--- src/rtl/mem_arbiter_if.sv ---
// mem_arbiter_if: requester and memory-side handshake/bus signals of mem_arbiter.
// slave modport is the arbiter's view; master is the environment's view
// (requesters plus memory).
interface mem_arbiter_if #(
  parameter int ADDR_W = 12,
  parameter int DATA_W = 8
);
  // requester 0 (cpu)
  logic              r0_rd_req;
  logic [ADDR_W-1:0] r0_rd_addr;
  logic [DATA_W-1:0] r0_rd_data;
  logic              r0_rd_ack;
  logic              r0_wr_req;
  logic [ADDR_W-1:0] r0_wr_addr;
  logic [DATA_W-1:0] r0_wr_data;
  logic              r0_wr_ready;
  // requester 1 (auxiliary master)
  logic              r1_rd_req;
  logic [ADDR_W-1:0] r1_rd_addr;
  logic [DATA_W-1:0] r1_rd_data;
  logic              r1_rd_ack;
  logic              r1_wr_req;
  logic [ADDR_W-1:0] r1_wr_addr;
  logic [DATA_W-1:0] r1_wr_data;
  logic              r1_wr_ready;
  // memory read/write ports
  logic              mem_read;
  logic [ADDR_W-1:0] mem_read_addr;
  logic [DATA_W-1:0] mem_read_data;
  logic              mem_read_ack;
  logic              mem_write;
  logic [ADDR_W-1:0] mem_write_addr;
  logic [DATA_W-1:0] mem_write_data;
  logic              timeout_err;

  modport slave (
    input  r0_rd_req, r0_rd_addr, r0_wr_req, r0_wr_addr, r0_wr_data,
    input  r1_rd_req, r1_rd_addr, r1_wr_req, r1_wr_addr, r1_wr_data,
    input  mem_read_data, mem_read_ack,
    output r0_rd_data, r0_rd_ack, r0_wr_ready,
    output r1_rd_data, r1_rd_ack, r1_wr_ready,
    output mem_read, mem_read_addr, mem_write, mem_write_addr, mem_write_data,
    output timeout_err
  );

  modport master (
    output r0_rd_req, r0_rd_addr, r0_wr_req, r0_wr_addr, r0_wr_data,
    output r1_rd_req, r1_rd_addr, r1_wr_req, r1_wr_addr, r1_wr_data,
    output mem_read_data, mem_read_ack,
    input  r0_rd_data, r0_rd_ack, r0_wr_ready,
    input  r1_rd_data, r1_rd_ack, r1_wr_ready,
    input  mem_read, mem_read_addr, mem_write, mem_write_addr, mem_write_data,
    input  timeout_err
  );
endinterface

--- src/rtl/mem_arbiter.sv ---
// mem_arbiter: shares one memory read port and one write port between two
// requesters. Reads go through an IDLE/READ/DONE grant FSM with round-robin
// tie-break; each requester has a one-entry write buffer, and a requester's
// read is held off while its own write is still buffered.
// Optional: define MEM_ARB_TIMEOUT_EN to force READ completion (data all-ones,
// sticky timeout_err) after TIMEOUT_CYCLES cycles without mem_read_ack.

// One-entry write buffer for a single requester.
module mem_arb_wbuf #(
  parameter int ADDR_W = 12,
  parameter int DATA_W = 8
) (
  input  logic              clk,
  input  logic              rst_n,
  input  logic              wr_req,
  input  logic [ADDR_W-1:0] wr_addr,
  input  logic [DATA_W-1:0] wr_data,
  input  logic              drain,
  output logic              accept,
  output logic              full,
  output logic [ADDR_W-1:0] addr,
  output logic [DATA_W-1:0] data
);
  // a write arriving while full is dropped
  assign accept = wr_req & ~full;

  // capture on accept, empty after the cycle the entry was on mem_write
  always_ff @(posedge clk or negedge rst_n) begin
    if (!rst_n) begin
      full <= 1'b0;
      addr <= '0;
      data <= '0;
    end else if (accept) begin
      full <= 1'b1;
      addr <= wr_addr;
      data <= wr_data;
    end else if (drain) begin
      full <= 1'b0;
    end
  end
endmodule

module mem_arbiter #(
  parameter int ADDR_W         = 12,
  parameter int DATA_W         = 8,
  parameter int TIMEOUT_CYCLES = 16
) (
  input  logic          clk,
  input  logic          rst_n,
  mem_arbiter_if.slave  bus
);
  localparam int NUM_REQ = 2;

  typedef enum logic [1:0] {IDLE = 2'd0, READ = 2'd1, DONE = 2'd2} state_t;

  state_t state_q, state_d;

  logic [NUM_REQ-1:0]             rd_req, wr_req, eligible;
  logic [NUM_REQ-1:0][ADDR_W-1:0] rd_addr, wr_addr, wb_addr;
  logic [NUM_REQ-1:0][DATA_W-1:0] wr_data, wb_data, rd_data_q;
  logic [NUM_REQ-1:0]             wb_accept, wb_full, full_n, drain_q, drain_d, rd_ack_q;

  // grant_q is both the latched grant and last_grant; resets to 1 so r0 wins the first tie
  logic              grant_q, grant_d;
  logic              start_rd, finish_rd, timed_out;
  logic              mem_read_q;
  logic [ADDR_W-1:0] mem_read_addr_q;
  logic              mem_write_q;
  logic [ADDR_W-1:0] mem_write_addr_q, mw_addr_d;
  logic [DATA_W-1:0] mem_write_data_q, mw_data_d;

  assign rd_req  = {bus.r1_rd_req,  bus.r0_rd_req};
  assign rd_addr = {bus.r1_rd_addr, bus.r0_rd_addr};
  assign wr_req  = {bus.r1_wr_req,  bus.r0_wr_req};
  assign wr_addr = {bus.r1_wr_addr, bus.r0_wr_addr};
  assign wr_data = {bus.r1_wr_data, bus.r0_wr_data};

  for (genvar g = 0; g < NUM_REQ; g++) begin : g_wbuf
    mem_arb_wbuf #(.ADDR_W(ADDR_W), .DATA_W(DATA_W)) u_wbuf (
      .clk     (clk),
      .rst_n   (rst_n),
      .wr_req  (wr_req[g]),
      .wr_addr (wr_addr[g]),
      .wr_data (wr_data[g]),
      .drain   (drain_q[g]),
      .accept  (wb_accept[g]),
      .full    (wb_full[g]),
      .addr    (wb_addr[g]),
      .data    (wb_data[g])
    );
  end

  // a pending own write blocks the read so it observes that write
  assign eligible = rd_req & ~wb_full;

`ifdef MEM_ARB_TIMEOUT_EN
  localparam int TMO_W = $clog2(TIMEOUT_CYCLES + 1);
  logic [TMO_W-1:0] tmo_cnt_q;
  logic             timeout_err_q;

  // READ-cycle counter, cleared on entry to READ; sticky error flag
  always_ff @(posedge clk or negedge rst_n) begin
    if (!rst_n) begin
      tmo_cnt_q     <= '0;
      timeout_err_q <= 1'b0;
    end else begin
      if (start_rd)              tmo_cnt_q <= '0;
      else if (state_q == READ)  tmo_cnt_q <= tmo_cnt_q + 1'b1;
      if (timed_out)             timeout_err_q <= 1'b1;
    end
  end

  assign bus.timeout_err = timeout_err_q;
`else
  assign bus.timeout_err = 1'b0;
`endif

  // read FSM state register
  always_ff @(posedge clk or negedge rst_n) begin
    if (!rst_n) state_q <= IDLE;
    else        state_q <= state_d;
  end

  // read FSM next state, grant choice and completion decode
  always_comb begin
    state_d   = state_q;
    grant_d   = grant_q;
    start_rd  = 1'b0;
    finish_rd = 1'b0;
    timed_out = 1'b0;
    case (state_q)
      IDLE: if (|eligible) begin
        start_rd = 1'b1;
        state_d  = READ;
        grant_d  = (&eligible) ? ~grant_q : eligible[1];
      end
      READ: if (bus.mem_read_ack) begin
        finish_rd = 1'b1;
        state_d   = DONE;
      end
`ifdef MEM_ARB_TIMEOUT_EN
      else if (tmo_cnt_q == TMO_W'(TIMEOUT_CYCLES - 1)) begin
        finish_rd = 1'b1;
        timed_out = 1'b1;
        state_d   = DONE;
      end
`endif
      DONE:    state_d = IDLE;
      default: state_d = IDLE;
    endcase
  end

  // read datapath: grant/address latch, mem_read strobe, ack pulse and data
  always_ff @(posedge clk or negedge rst_n) begin
    if (!rst_n) begin
      grant_q         <= 1'b1;
      mem_read_q      <= 1'b0;
      mem_read_addr_q <= '0;
      rd_ack_q        <= '0;
      rd_data_q       <= '0;
    end else begin
      rd_ack_q <= '0;
      if (start_rd) begin
        grant_q         <= grant_d;
        mem_read_q      <= 1'b1;
        mem_read_addr_q <= rd_addr[grant_d];
      end else if (finish_rd) begin
        mem_read_q          <= 1'b0;
        rd_ack_q[grant_q]   <= 1'b1;
        rd_data_q[grant_q]  <= timed_out ? {DATA_W{1'b1}} : bus.mem_read_data;
      end
    end
  end

  // pick next write to drain from post-edge buffer contents; lowest index wins
  always_comb begin
    full_n    = (wb_full & ~drain_q) | wb_accept;
    drain_d   = '0;
    mw_addr_d = '0;
    mw_data_d = '0;
    for (int i = NUM_REQ - 1; i >= 0; i--) begin
      if (full_n[i]) begin
        drain_d    = '0;
        drain_d[i] = 1'b1;
        mw_addr_d  = wb_accept[i] ? wr_addr[i] : wb_addr[i];
        mw_data_d  = wb_accept[i] ? wr_data[i] : wb_data[i];
      end
    end
  end

  // registered write strobe; drain_q tells the buffer it is on the bus this cycle
  always_ff @(posedge clk or negedge rst_n) begin
    if (!rst_n) begin
      drain_q          <= '0;
      mem_write_q      <= 1'b0;
      mem_write_addr_q <= '0;
      mem_write_data_q <= '0;
    end else begin
      drain_q          <= drain_d;
      mem_write_q      <= |drain_d;
      mem_write_addr_q <= mw_addr_d;
      mem_write_data_q <= mw_data_d;
    end
  end

  assign bus.r0_rd_data     = rd_data_q[0];
  assign bus.r1_rd_data     = rd_data_q[1];
  assign bus.r0_rd_ack      = rd_ack_q[0];
  assign bus.r1_rd_ack      = rd_ack_q[1];
  assign bus.r0_wr_ready    = ~wb_full[0];
  assign bus.r1_wr_ready    = ~wb_full[1];
  assign bus.mem_read       = mem_read_q;
  assign bus.mem_read_addr  = mem_read_addr_q;
  assign bus.mem_write      = mem_write_q;
  assign bus.mem_write_addr = mem_write_addr_q;
  assign bus.mem_write_data = mem_write_data_q;
endmodule

--- src/flat_wrapper.sv ---
// flat-port wrapper written by rule: the top's interface ports become plain ports
module mem_arbiter_flat 
#(
  parameter int ADDR_W         = 12,
  parameter int DATA_W         = 8,
  parameter int TIMEOUT_CYCLES = 16
)
  (clk, rst_n, bus_r0_rd_req, bus_r0_rd_addr, bus_r0_wr_req, bus_r0_wr_addr, bus_r0_wr_data, bus_r1_rd_req, bus_r1_rd_addr, bus_r1_wr_req, bus_r1_wr_addr, bus_r1_wr_data, bus_mem_read_data, bus_mem_read_ack, bus_r0_rd_data, bus_r0_rd_ack, bus_r0_wr_ready, bus_r1_rd_data, bus_r1_rd_ack, bus_r1_wr_ready, bus_mem_read, bus_mem_read_addr, bus_mem_write, bus_mem_write_addr, bus_mem_write_data, bus_timeout_err);
  mem_arbiter_if #(.ADDR_W(ADDR_W), .DATA_W(DATA_W)) bus_i ();
  input  logic clk;
  input  logic rst_n;
  input wire logic [$bits(bus_i.r0_rd_req)-1:0] bus_r0_rd_req;
  input wire logic [$bits(bus_i.r0_rd_addr)-1:0] bus_r0_rd_addr;
  input wire logic [$bits(bus_i.r0_wr_req)-1:0] bus_r0_wr_req;
  input wire logic [$bits(bus_i.r0_wr_addr)-1:0] bus_r0_wr_addr;
  input wire logic [$bits(bus_i.r0_wr_data)-1:0] bus_r0_wr_data;
  input wire logic [$bits(bus_i.r1_rd_req)-1:0] bus_r1_rd_req;
  input wire logic [$bits(bus_i.r1_rd_addr)-1:0] bus_r1_rd_addr;
  input wire logic [$bits(bus_i.r1_wr_req)-1:0] bus_r1_wr_req;
  input wire logic [$bits(bus_i.r1_wr_addr)-1:0] bus_r1_wr_addr;
  input wire logic [$bits(bus_i.r1_wr_data)-1:0] bus_r1_wr_data;
  input wire logic [$bits(bus_i.mem_read_data)-1:0] bus_mem_read_data;
  input wire logic [$bits(bus_i.mem_read_ack)-1:0] bus_mem_read_ack;
  output wire logic [$bits(bus_i.r0_rd_data)-1:0] bus_r0_rd_data;
  output wire logic [$bits(bus_i.r0_rd_ack)-1:0] bus_r0_rd_ack;
  output wire logic [$bits(bus_i.r0_wr_ready)-1:0] bus_r0_wr_ready;
  output wire logic [$bits(bus_i.r1_rd_data)-1:0] bus_r1_rd_data;
  output wire logic [$bits(bus_i.r1_rd_ack)-1:0] bus_r1_rd_ack;
  output wire logic [$bits(bus_i.r1_wr_ready)-1:0] bus_r1_wr_ready;
  output wire logic [$bits(bus_i.mem_read)-1:0] bus_mem_read;
  output wire logic [$bits(bus_i.mem_read_addr)-1:0] bus_mem_read_addr;
  output wire logic [$bits(bus_i.mem_write)-1:0] bus_mem_write;
  output wire logic [$bits(bus_i.mem_write_addr)-1:0] bus_mem_write_addr;
  output wire logic [$bits(bus_i.mem_write_data)-1:0] bus_mem_write_data;
  output wire logic [$bits(bus_i.timeout_err)-1:0] bus_timeout_err;
  assign bus_i.r0_rd_req = bus_r0_rd_req;
  assign bus_i.r0_rd_addr = bus_r0_rd_addr;
  assign bus_i.r0_wr_req = bus_r0_wr_req;
  assign bus_i.r0_wr_addr = bus_r0_wr_addr;
  assign bus_i.r0_wr_data = bus_r0_wr_data;
  assign bus_i.r1_rd_req = bus_r1_rd_req;
  assign bus_i.r1_rd_addr = bus_r1_rd_addr;
  assign bus_i.r1_wr_req = bus_r1_wr_req;
  assign bus_i.r1_wr_addr = bus_r1_wr_addr;
  assign bus_i.r1_wr_data = bus_r1_wr_data;
  assign bus_i.mem_read_data = bus_mem_read_data;
  assign bus_i.mem_read_ack = bus_mem_read_ack;
  assign bus_r0_rd_data = bus_i.r0_rd_data;
  assign bus_r0_rd_ack = bus_i.r0_rd_ack;
  assign bus_r0_wr_ready = bus_i.r0_wr_ready;
  assign bus_r1_rd_data = bus_i.r1_rd_data;
  assign bus_r1_rd_ack = bus_i.r1_rd_ack;
  assign bus_r1_wr_ready = bus_i.r1_wr_ready;
  assign bus_mem_read = bus_i.mem_read;
  assign bus_mem_read_addr = bus_i.mem_read_addr;
  assign bus_mem_write = bus_i.mem_write;
  assign bus_mem_write_addr = bus_i.mem_write_addr;
  assign bus_mem_write_data = bus_i.mem_write_data;
  assign bus_timeout_err = bus_i.timeout_err;
  mem_arbiter #(.ADDR_W(ADDR_W), .DATA_W(DATA_W), .TIMEOUT_CYCLES(TIMEOUT_CYCLES)) u_core (.clk(clk), .rst_n(rst_n), .bus(bus_i));
endmodule
--- config.mk ---
export PLATFORM = asap7
export DESIGN_NAME = mem_arbiter_flat
export DESIGN_NICKNAME = d
export VERILOG_FILES = /design/src/rtl/mem_arbiter_if.sv /design/src/rtl/mem_arbiter.sv /design/src/flat_wrapper.sv
export SDC_FILE = /design/constraint.sdc
export NUM_CORES = 1
export LEC_CHECK = 0
export ABC_CLOCK_PERIOD_IN_PS = 200
export BUFFER_PORTS_ARGS = -buffer_cell BUFx2_ASAP7_75t_R
export CAP_MARGIN = 20
export CELL_PAD_IN_SITES_DETAIL_PLACEMENT = 1
export CELL_PAD_IN_SITES_GLOBAL_PLACEMENT = 2
export CORE_MARGIN = 1
export CORE_UTILIZATION = 25
export CORNER = BC
export CTS_CLUSTER_SIZE = 30
export DETAILED_ROUTE_END_ITERATION = 6
export GPL_TIMING_DRIVEN = 0
export PLACE_DENSITY_LB_ADDON = 0.1
export SLEW_MARGIN = 20
export SYNTH_ARGS = -nofsm -noshare
export SYNTH_HDL_FRONTEND = slang
export SYNTH_SLANG_ARGS = --single-unit
--- constraint.sdc ---
# times in ps, capacitances in fF
create_clock -name clk -period 200 [get_ports clk]
set_input_delay 10 -clock clk [delete_from_list [all_inputs] [get_ports clk]]
set_output_delay 10 -clock clk [all_outputs]
set_load 0.5 [all_outputs]
Yosys cells after proc, flatten, opt, wreduce, memory -nomap -nowiden
Index checks and enable logic that the tools add are counted.
{"block": "totals", "reg_bits": 99, "in_bits": 79, "out_inout_bits": 55, "elab_cells": 79}
{"block": "classes", "order_cmp": 3, "n_eq_ne": 3, "n_mux": 35, "bitwise": 11, "n_reduce_logical": 10}
{"op": "12-bit 2-to-1 mux", "n": 6}
{"op": "8-bit 2-to-1 mux", "n": 5}
{"op": "16-bit bitwise mux", "n": 1}
{"op": "1-bit 2-to-1 mux", "n": 14}
{"op": "2-bit 2-to-1 mux", "n": 6}
{"op": "8-bit demux with 1-bit select", "n": 1}
{"op": "2-bit AND reduction", "n": 3}
{"op": "2-bit nonzero test", "n": 3}
{"op": "2-bit AND", "n": 2}
{"op": "1-bit by 2-bit less-than comparator with 1-bit output (second input constant)", "n": 2}
{"op": "1-bit inverter", "n": 4}
{"op": "2-bit inverter", "n": 2}
{"op": "2-bit one-hot mux with 2 select lines", "n": 1}
{"op": "2-bit OR reduction", "n": 2}
{"op": "1-bit AND", "n": 2}
{"op": "2-bit by 1-bit equality test with 1-bit output (second input constant)", "n": 1}
{"op": "2-bit logical NOT", "n": 1}
{"op": "2-bit by 1-bit != test with 1-bit output (second input constant)", "n": 1}
{"op": "2-bit != test (second input constant)", "n": 1}
{"op": "2-bit OR", "n": 1}
{"op": "1-bit demux with 1-bit select", "n": 1}
{"op": "1-bit >= comparator (second input constant)", "n": 1}
{"op": "1-bit logical AND", "n": 1}

Depth between registers and ports, before layout
Gate-level depths: netlist (run 1).
{"block": "depth", "depth_word": 8, "depth_mapped": 6, "ltp_nobuf": 4}

Hierarchy
Synthesis (run 1) repeated with hierarchy kept, for this count alone.
{"block": "unflattened", "hier_cells": 443, "hier_area_um2": 67.301}
{"mod": "mem_arbiter", "instances": 1, "cells_each": 263, "area_per_inst_um2": 39.774, "seq_area_each_um2": 21.608}
{"mod": "mem_arb_wbuf", "instances": 2, "cells_each": 90, "area_per_inst_um2": 13.764, "seq_area_each_um2": 7.961}

Worst setup path before layout (run 1)
OpenSTA, ideal clock, no wires.
{"block": "synth_path", "path_type": "flip-flop to flip-flop", "start": "register u_core.g_wbuf[1].u_wbuf.full", "end": "register u_core.mem_read_addr_q[10] (netlist: u_core.bus.mem_read_addr[10])", "setup_time_ps": 5.9, "arrival_ps": 157.9, "required_ps": 194.1, "setup_slack_ps": 36.1, "path_stages_with_launch": 6, "n_path_buf": 1, "period_less_slack_ps": 163.9, "cell_sequence": "DFFASRHQNx1 > AND4x2 > NAND2x1 > AND2x4 > BUFx6f > AO222x2"}
{"block": "synth_via", "elab_chain_len": 8, "word_cells_on_any_way": 11, "classes_between": "7 x mux; 2 x bitwise; 2 x reduce/logical"}
{"item": "start, declared", "line_no": "mem_arbiter.sv:20", "text": "output logic full,"}
{"item": "start signal, assigned", "line_no": "mem_arbiter.sv:30", "text": "full <= 1'b0;"}
{"item": "start signal, assigned", "line_no": "mem_arbiter.sv:34", "text": "full <= 1'b1;"}
{"item": "start signal, assigned", "line_no": "mem_arbiter.sv:38", "text": "full <= 1'b0;"}
{"item": "2-bit inverter (*)", "line_no": "mem_arbiter.sv:94", "text": "assign eligible = rd_req & ~wb_full;"}
{"item": "2-bit AND (*)", "line_no": "mem_arbiter.sv:94"}
{"item": "2-bit AND reduction", "line_no": "mem_arbiter.sv:135", "text": "grant_d = (&eligible) ? ~grant_q : eligible[1];"}
{"item": "1-bit 2-to-1 mux", "line_no": "mem_arbiter.sv:135"}
{"item": "1-bit 2-to-1 mux", "line_no": "mem_arbiter.sv:132", "text": "IDLE: if (|eligible) begin"}
{"item": "1-bit 2-to-1 mux", "line_no": "mem_arbiter.sv:131", "text": "case (state_q)"}
{"item": "12-bit 2-to-1 mux (implied by the code) (2 in a row)", "line_no": "mem_arbiter.sv:166", "text": "mem_read_addr_q <= rd_addr[grant_d];"}
{"item": "end signal, assigned", "line_no": "mem_arbiter.sv:166"}
{"item": "end, declared", "line_no": "mem_arbiter.sv:67", "text": "logic [ADDR_W-1:0] mem_read_addr_q;"}
Mark *: on every way between the ends. The rest lies on a longest branch, timed or not. The select of a mux whose other input is x is not followed.
A chain may end at the register's enable or synchronous reset.

Worst setup path in the final report (run 1)
{"block": "layout_path", "start": "register u_core.g_wbuf[1].u_wbuf.full", "end": "register u_core.mem_read_addr_q[8] (netlist: u_core.bus.mem_read_addr[8])"}
The elaborated chain is that of the path after synthesis.

==> impl_metrics.ini, run 1 <==
[cts]
ctsRootBufferMaster = BUFx4
cts_htree_levels = 3
path_clk_slew_ps = 21
clk_latency_ps = 50
clockBufferDepth = 2
cts_tree = done
cts-buffers-inserted = 9
clock-sinks = 99

[outcome]
status = finished, final reports clean

[setup_path]
cp-start-kind = flop
r2r-start = u_core.g_wbuf[1].u_wbuf.full
crit_fanout = 10
cp.required_ps = 237
cp_slowest_cell = DFFASRHQNx1
startpoint = u_core.g_wbuf[1].u_wbuf.full
worstSetupPathType = reg -> reg
endpoint_kind = flop
cpPeakStageDelay_ps = 60
cpMostUsedCell = BUFx2
crit_arrival_ps = 233
path_cells = AND4x2 -> OA21x2 -> BUFx2 -> AO222x2 -> BUFx2

[place]
place_congestion = 0.523
dp_slack_ps = 20.6
place_hpwl_mm = 1.08
numPortBuffers = 132

[pwr]
power_switching_uw = 1170
pwr-share-seq = 0.385
clockPowerShare = 0.121
powerDensity_nw_per_um2 = 39100
internal-power_uw = 2580
leakagePower_uw = 0.0443
worst_ir_drop_vdd_mv = 7.14
switching_share = 0.312
p_comb_frac = 0.494

[floorplanning]
initial_utilization = 0.257
dieArea_um2 = 305
rows = 56
fp.dieH_um = 17.5
die_w_um = 17.5
coreArea_um2 = 233
io_pins = 134

[sta]
period_minus_slack_ps = 196
worst_pin_slew_ps = 95.2
rsz0062_at_grt = no
finalSetupTns_ps = 0
setup-violations-final = 0
max_clock_freq_mhz = 5110
finClkSkew_ps = 3.51
max-slew-margin-rel = 0.703
layout_setup_ws_ps = 4.48
fin_crit_sh = 0.978
hold_violations = 0
slew_viol_final = 0

[cells_and_area]
syn2layout_area_growth_pct = 60.6
final_common_cell = BUFx2
final_cell_mix = BUFx2 (368), DFFASRHQNx1 (99), TIEHIx1 (99), INVx1 (58)
n_antenna_cell = 0
final_nets = 892
drive_above_1_share = 0.603

[logic_synthesis]
ys_ff_latch = 99
yosys_warnings = 1
synth-seq-area-share = 0.628
synth.distinct_cells = 25
synthCells = 345
synth_area_um2 = 59.7
async_flop_share = 1.00
synth_ff_type = DFFASRHQNx1
synth.avg_cell_area_um2 = 0.173

[route]
routedWlPerCell_um = 1.75
num_vias = 4985
first_pass_iters = 3
first_iter_violations = 47
wirelength_mm = 1.62
detail-route-antenna-nets = 0
vias_per_cell = 5.37
drc = 0

[hold_path]
hold_class = in -> reg
hold_start = bus_r1_wr_req

[global_routing]
grt_max_degree = 41
grt_pass1_wl_mm = 2.42
gr-total-overflow = 0
grt_usage = 0.0635
grt_pass1_vias = 4893

[flow_run]
maxCapViolCount = 0
## worst max-delay path: cells and delay by family, from the launching register on
kind / cells / cell delay (ps)
flip-flops: 1 / 60
AO/OA/AOI/OAI: 2 / 45
AND/OR/NAND/NOR: 1 / 37
buffers and inverters: 2 / 37
## flip-flops by register name, indices dropped and copies added (netlist names)
register and cells:
u_core.g_wbuf.u_wbuf.data 16, u_core.bus.r0_rd_data 8, u_core.g_wbuf.u_wbuf.addr 24, u_core.bus.mem_write_data 8
u_core.bus.mem_read_addr 12, u_core.bus.r1_rd_data 8, u_core.bus.mem_write_addr 12, u_core.bus.mem_read 1
u_core.bus.mem_write 1, u_core.drain_q 2, u_core.rd_ack_q 2, u_core.grant_q 1
u_core.g_wbuf.u_wbuf.full 2, u_core.state_q 2
## synthesized netlist by cell type, types with 2 or more instances
cell type | n | share of area
AND2x2 | 14 | 0.020
INVx2 | 2 | 0.0020
AND4x2 | 2 | 0.0039
BUFx2 | 12 | 0.015
OA21x2 | 43 | 0.073
OR2x2 | 3 | 0.0044
BUFx6f | 4 | 0.0098
OAI21x1 | 5 | 0.0098
NAND2x2 | 2 | 0.0049
OR4x1 | 2 | 0.0034
INVx1 | 58 | 0.042
NAND2x1 | 43 | 0.063
DFFASRHQNx1 | 99 | 0.63
AO21x1 | 14 | 0.020
AO222x2 | 12 | 0.035
BUFx3 | 3 | 0.0044
AO22x2 | 19 | 0.046
## through the flow
stage	cells	total power [uW]	hold slack (ps)	util	instance area [um2]
after global routing	929	3900	4.52	0.412	96.0
after floorplan	443	2560	-15.8	-	64.0
after detailed placement	689	3000	17.1	0.333	77.6
after CTS	847	3660	-28.3	0.387	90.0
after global placement	687	2980	26.1	0.331	76.9
final	929	3750	4.96	0.412	96.0
## power groups by stage
stage / clock network, uW / registers [uW] / logic, uW
after floorplan: 0 / 1460 / 1110
after global placement: 0 / 1470 / 1510
after detailed placement: 0 / 1470 / 1530
after CTS: 467 / 1450 / 1740
after global routing: 485 / 1460 / 1960
final: 454 / 1440 / 1850
## final cells by class
class / count / area [um2]
Buffer: 19 / 1.72
Timing Repair Buffer: 359 / 26.7
Multi-Input combinational cell: 165 / 17.8
Tap cell: 112 / 3.27
Clock buffer: 11 / 1.39
Sequential cell: 99 / 37.5
Inverter: 60 / 2.65
Fill cell: 1522 / 137
Tie cell: 100 / 4.37
Clock inverter: 4 / 0.583
## timing repair
action                                 CTS  global route
setup buffers                            0             0
gates resized for setup                  0             0
hold buffers                           143            82
endpoints found under the hold margin  145            33
## cells by family (layout without fill, tap and decap cells)
kind of cell,Yosys count,in the layout,share of synthesized area
AOI/OAI and AO/OA,95,95,0.189
and+or+nand+nor,70,70,0.108
DFF,99,99,0.628
other,2,100,0.00146
buffers and inverters,79,453,0.0732
## per-layer routing
layer / routed length, um / vias up / global-route usage
M1: - / 1954 / -
M2: 636 / 2746 / 0.130
M3: 833 / 196 / 0.132
M4: 77 / 89 / 0.0224
M5: 75 / 0 / 0.0262
M6: 0 / 0 / 0
M7: 0 / - / 0
## path summary, 6_finish.rpt
path | endpoint | slack, ps | cells past startpoint
setup / recovery | u_core.bus.mem_read_addr[8] | 4 | 5
hold / removal | u_core.g_wbuf[1].u_wbuf.full | 5 | 5
setup reg to reg | u_core.bus.mem_read_addr[8] | 4 | 5
hold reg to reg | u_core.bus.mem_read | 39 | 1
max in group asynchronous | u_core.rd_ack_q[0] | 131 | 7
min in group asynchronous | u_core.bus.mem_write_addr[2] | 10 | 6
(Power assumes the default switching activity.)
==> run 2: changes to the inputs <==
--- a/config.mk
+++ b/config.mk
@@ -17,6 +17,7 @@
 export DETAILED_ROUTE_END_ITERATION = 6
 export GPL_TIMING_DRIVEN = 0
 export PLACE_DENSITY_LB_ADDON = 0.1
+export RECOVER_POWER = 25
 export SLEW_MARGIN = 20
 export SYNTH_ARGS = -nofsm -noshare
 export SYNTH_HDL_FRONTEND = slang
==> run 2 against run 1 <==
Net effect:
- final area fell by 0.53%
- final cell count is the same
- register-to-register slack about the same
- worst hold slack unchanged
- wire length about the same
- first-iteration DRC count stayed put
==> impl_metrics.ini, run 2 (synthesized netlist as in run 1, its figures left out) <==
[global_routing]
top_usage_layer = M3
gr-total-overflow = 0
grt_max_degree = 41
use_m3 = 0.132
grt_usage = 0.0635
gr-usage-m4 = 0.0224
grt_pass1_vias = 4893
grtUsagem2 = 0.130
grt_pass1_wl_mm = 2.42

[cts]
postCtsSetupBuffers = 0
path_clk_slew_ps = 21
clock-sinks = 99
clockBufferDepth = 2
cts_tree = done
ctsRootBufferMaster = BUFx4
clk_latency_ps = 50
cts_htree_levels = 3
cts-buffers-inserted = 9

[pwr]
worst_ir_drop_vdd_mv = 7.14
clockPowerShare = 0.121
pwr-share-seq = 0.386
power_switching_uw = 1170
switching_share = 0.312
powerDensity_nw_per_um2 = 39300
leakagePower_uw = 0.0438
internal-power_uw = 2580
finalPower_uw = 3750
p_comb_frac = 0.493

[place]
place_congestion = 0.523
place_hpwl_mm = 1.08
numPortBuffers = 132

[cells_and_area]
final_common_cell = BUFx2
reg_top3 = u_core.g_wbuf.u_wbuf.addr x24, u_core.g_wbuf.u_wbuf.data x16
top_register = u_core.g_wbuf.u_wbuf.addr
final_nets = 892
syn2layout_area_growth_pct = 59.7
largest_reg_flops = 24
n_antenna_cell = 0
drive_above_1_share = 0.603
final_cell_mix = BUFx2 (371), DFFASRHQNx1 (99), TIEHIx1 (99), INVx1 (58)

[sta]
slew_viol_final = 0
period_minus_slack_ps = 196
hold_violations = 0
finClkSkew_ps = 3.51
fin_crit_sh = 0.978
worst_pin_slew_ps = 150
max_clock_freq_mhz = 5110
max-slew-margin-rel = 0.532
rsz0062_at_grt = no
finalSetupTns_ps = 0
setup-violations-final = 0

[floorplanning]
fp.dieH_um = 17.5
rows = 56
dieArea_um2 = 305
die_w_um = 17.5
initial_utilization = 0.257
coreArea_um2 = 233
io_pins = 134

[setup_path]
cp-start-kind = flop
worstSetupPathType = reg -> reg
ff2ff_setup_slack_ps = 4
endpoint_kind = flop
cp.required_ps = 237
crit_fanout = 10
crit_arrival_ps = 233

[route]
wirelength_mm = 1.62
detail-route-antenna-nets = 0
routedWlPerCell_um = 1.75
num_vias = 4989
first_iter_violations = 47
drc = 0
first_pass_iters = 3
vias_per_cell = 5.37

[outcome]
status = finished, final reports clean

[hold_path]
hold_class = in -> reg

[flow_run]
maxCapViolCount = 0
-- run 2: final cells by class --
class	count	area [um2]
fillers	1527	137
flip-flops and latches	99	37.5
repair buffers	359	26.2
multi-input cells	165	17.8
tie cells	100	4.37
well taps	112	3.27
inverters	60	2.65
plain buffers	19	1.72
clock buffers	11	1.39
clock inverters	4	0.583
-- run 2: worst paths after layout --
| check | from | endpoint | cells past startpoint |
|---|---|---|---|
| worst max-delay path | u_core.g_wbuf[1].u_wbuf.full | u_core.bus.mem_read_addr[8] | 5 |
| worst min-delay path | bus_r1_wr_req | u_core.g_wbuf[1].u_wbuf.full | 5 |
| worst max register to register | u_core.g_wbuf[1].u_wbuf.full | u_core.bus.mem_read_addr[8] | 5 |
| worst min register to register | u_core.bus.mem_read | u_core.bus.mem_read | 1 |
| max in group asynchronous | rst_n | u_core.rd_ack_q[0] | 7 |
| min in group asynchronous | rst_n | u_core.bus.mem_write_addr[6] | 5 |
-- run 2: timing repair --
action | in CTS | in global routing
hold buffers | 143 | 82
gates resized for setup | 0 | 0
endpoints found under the hold margin | 145 | 33
-- run 2: per-stage QoR --
step / setup WS, ps / hold WS (ps) / instance area, um2 / cells / util
after floorplan: 36.1 / -15.8 / 64.0 / 443 / -
after global placement: 11.2 / 26.1 / 76.9 / 687 / 0.331
after detailed placement: 20.6 / 17.1 / 77.6 / 689 / 0.333
after CTS: 18.4 / -28.3 / 90.0 / 847 / 0.387
after global routing: 1.37 / 4.52 / 95.4 / 929 / 0.410
final: 4.48 / 4.96 / 95.4 / 929 / 0.410
-- run 2: layer usage --
metal | vias up | wire (um)
M1 | 1954 | -
M2 | 2748 | 637
M3 | 198 | 833
M4 | 89 | 77
M5 | 0 | 75
M6 | 0 | 0
M7 | - | 0
-- run 2: worst max-delay path: stages, from the launching register on --
cell,delay (ps)
DFFASRHQNx1,60
AND4x2,37
OA21x2,21
BUFx2,24
AO222x2,24
BUFx2,13
-- run 2: power groups by stage --
stage / clock network [uW] / registers, uW / logic [uW]
5_1_grt: 485 / 1460 / 1950
2_1_floorplan: 0 / 1460 / 1110
3_5_place_dp: 0 / 1470 / 1530
4_1_cts: 467 / 1450 / 1740
3_3_place_gp: 0 / 1470 / 1510
6_report: 454 / 1450 / 1850
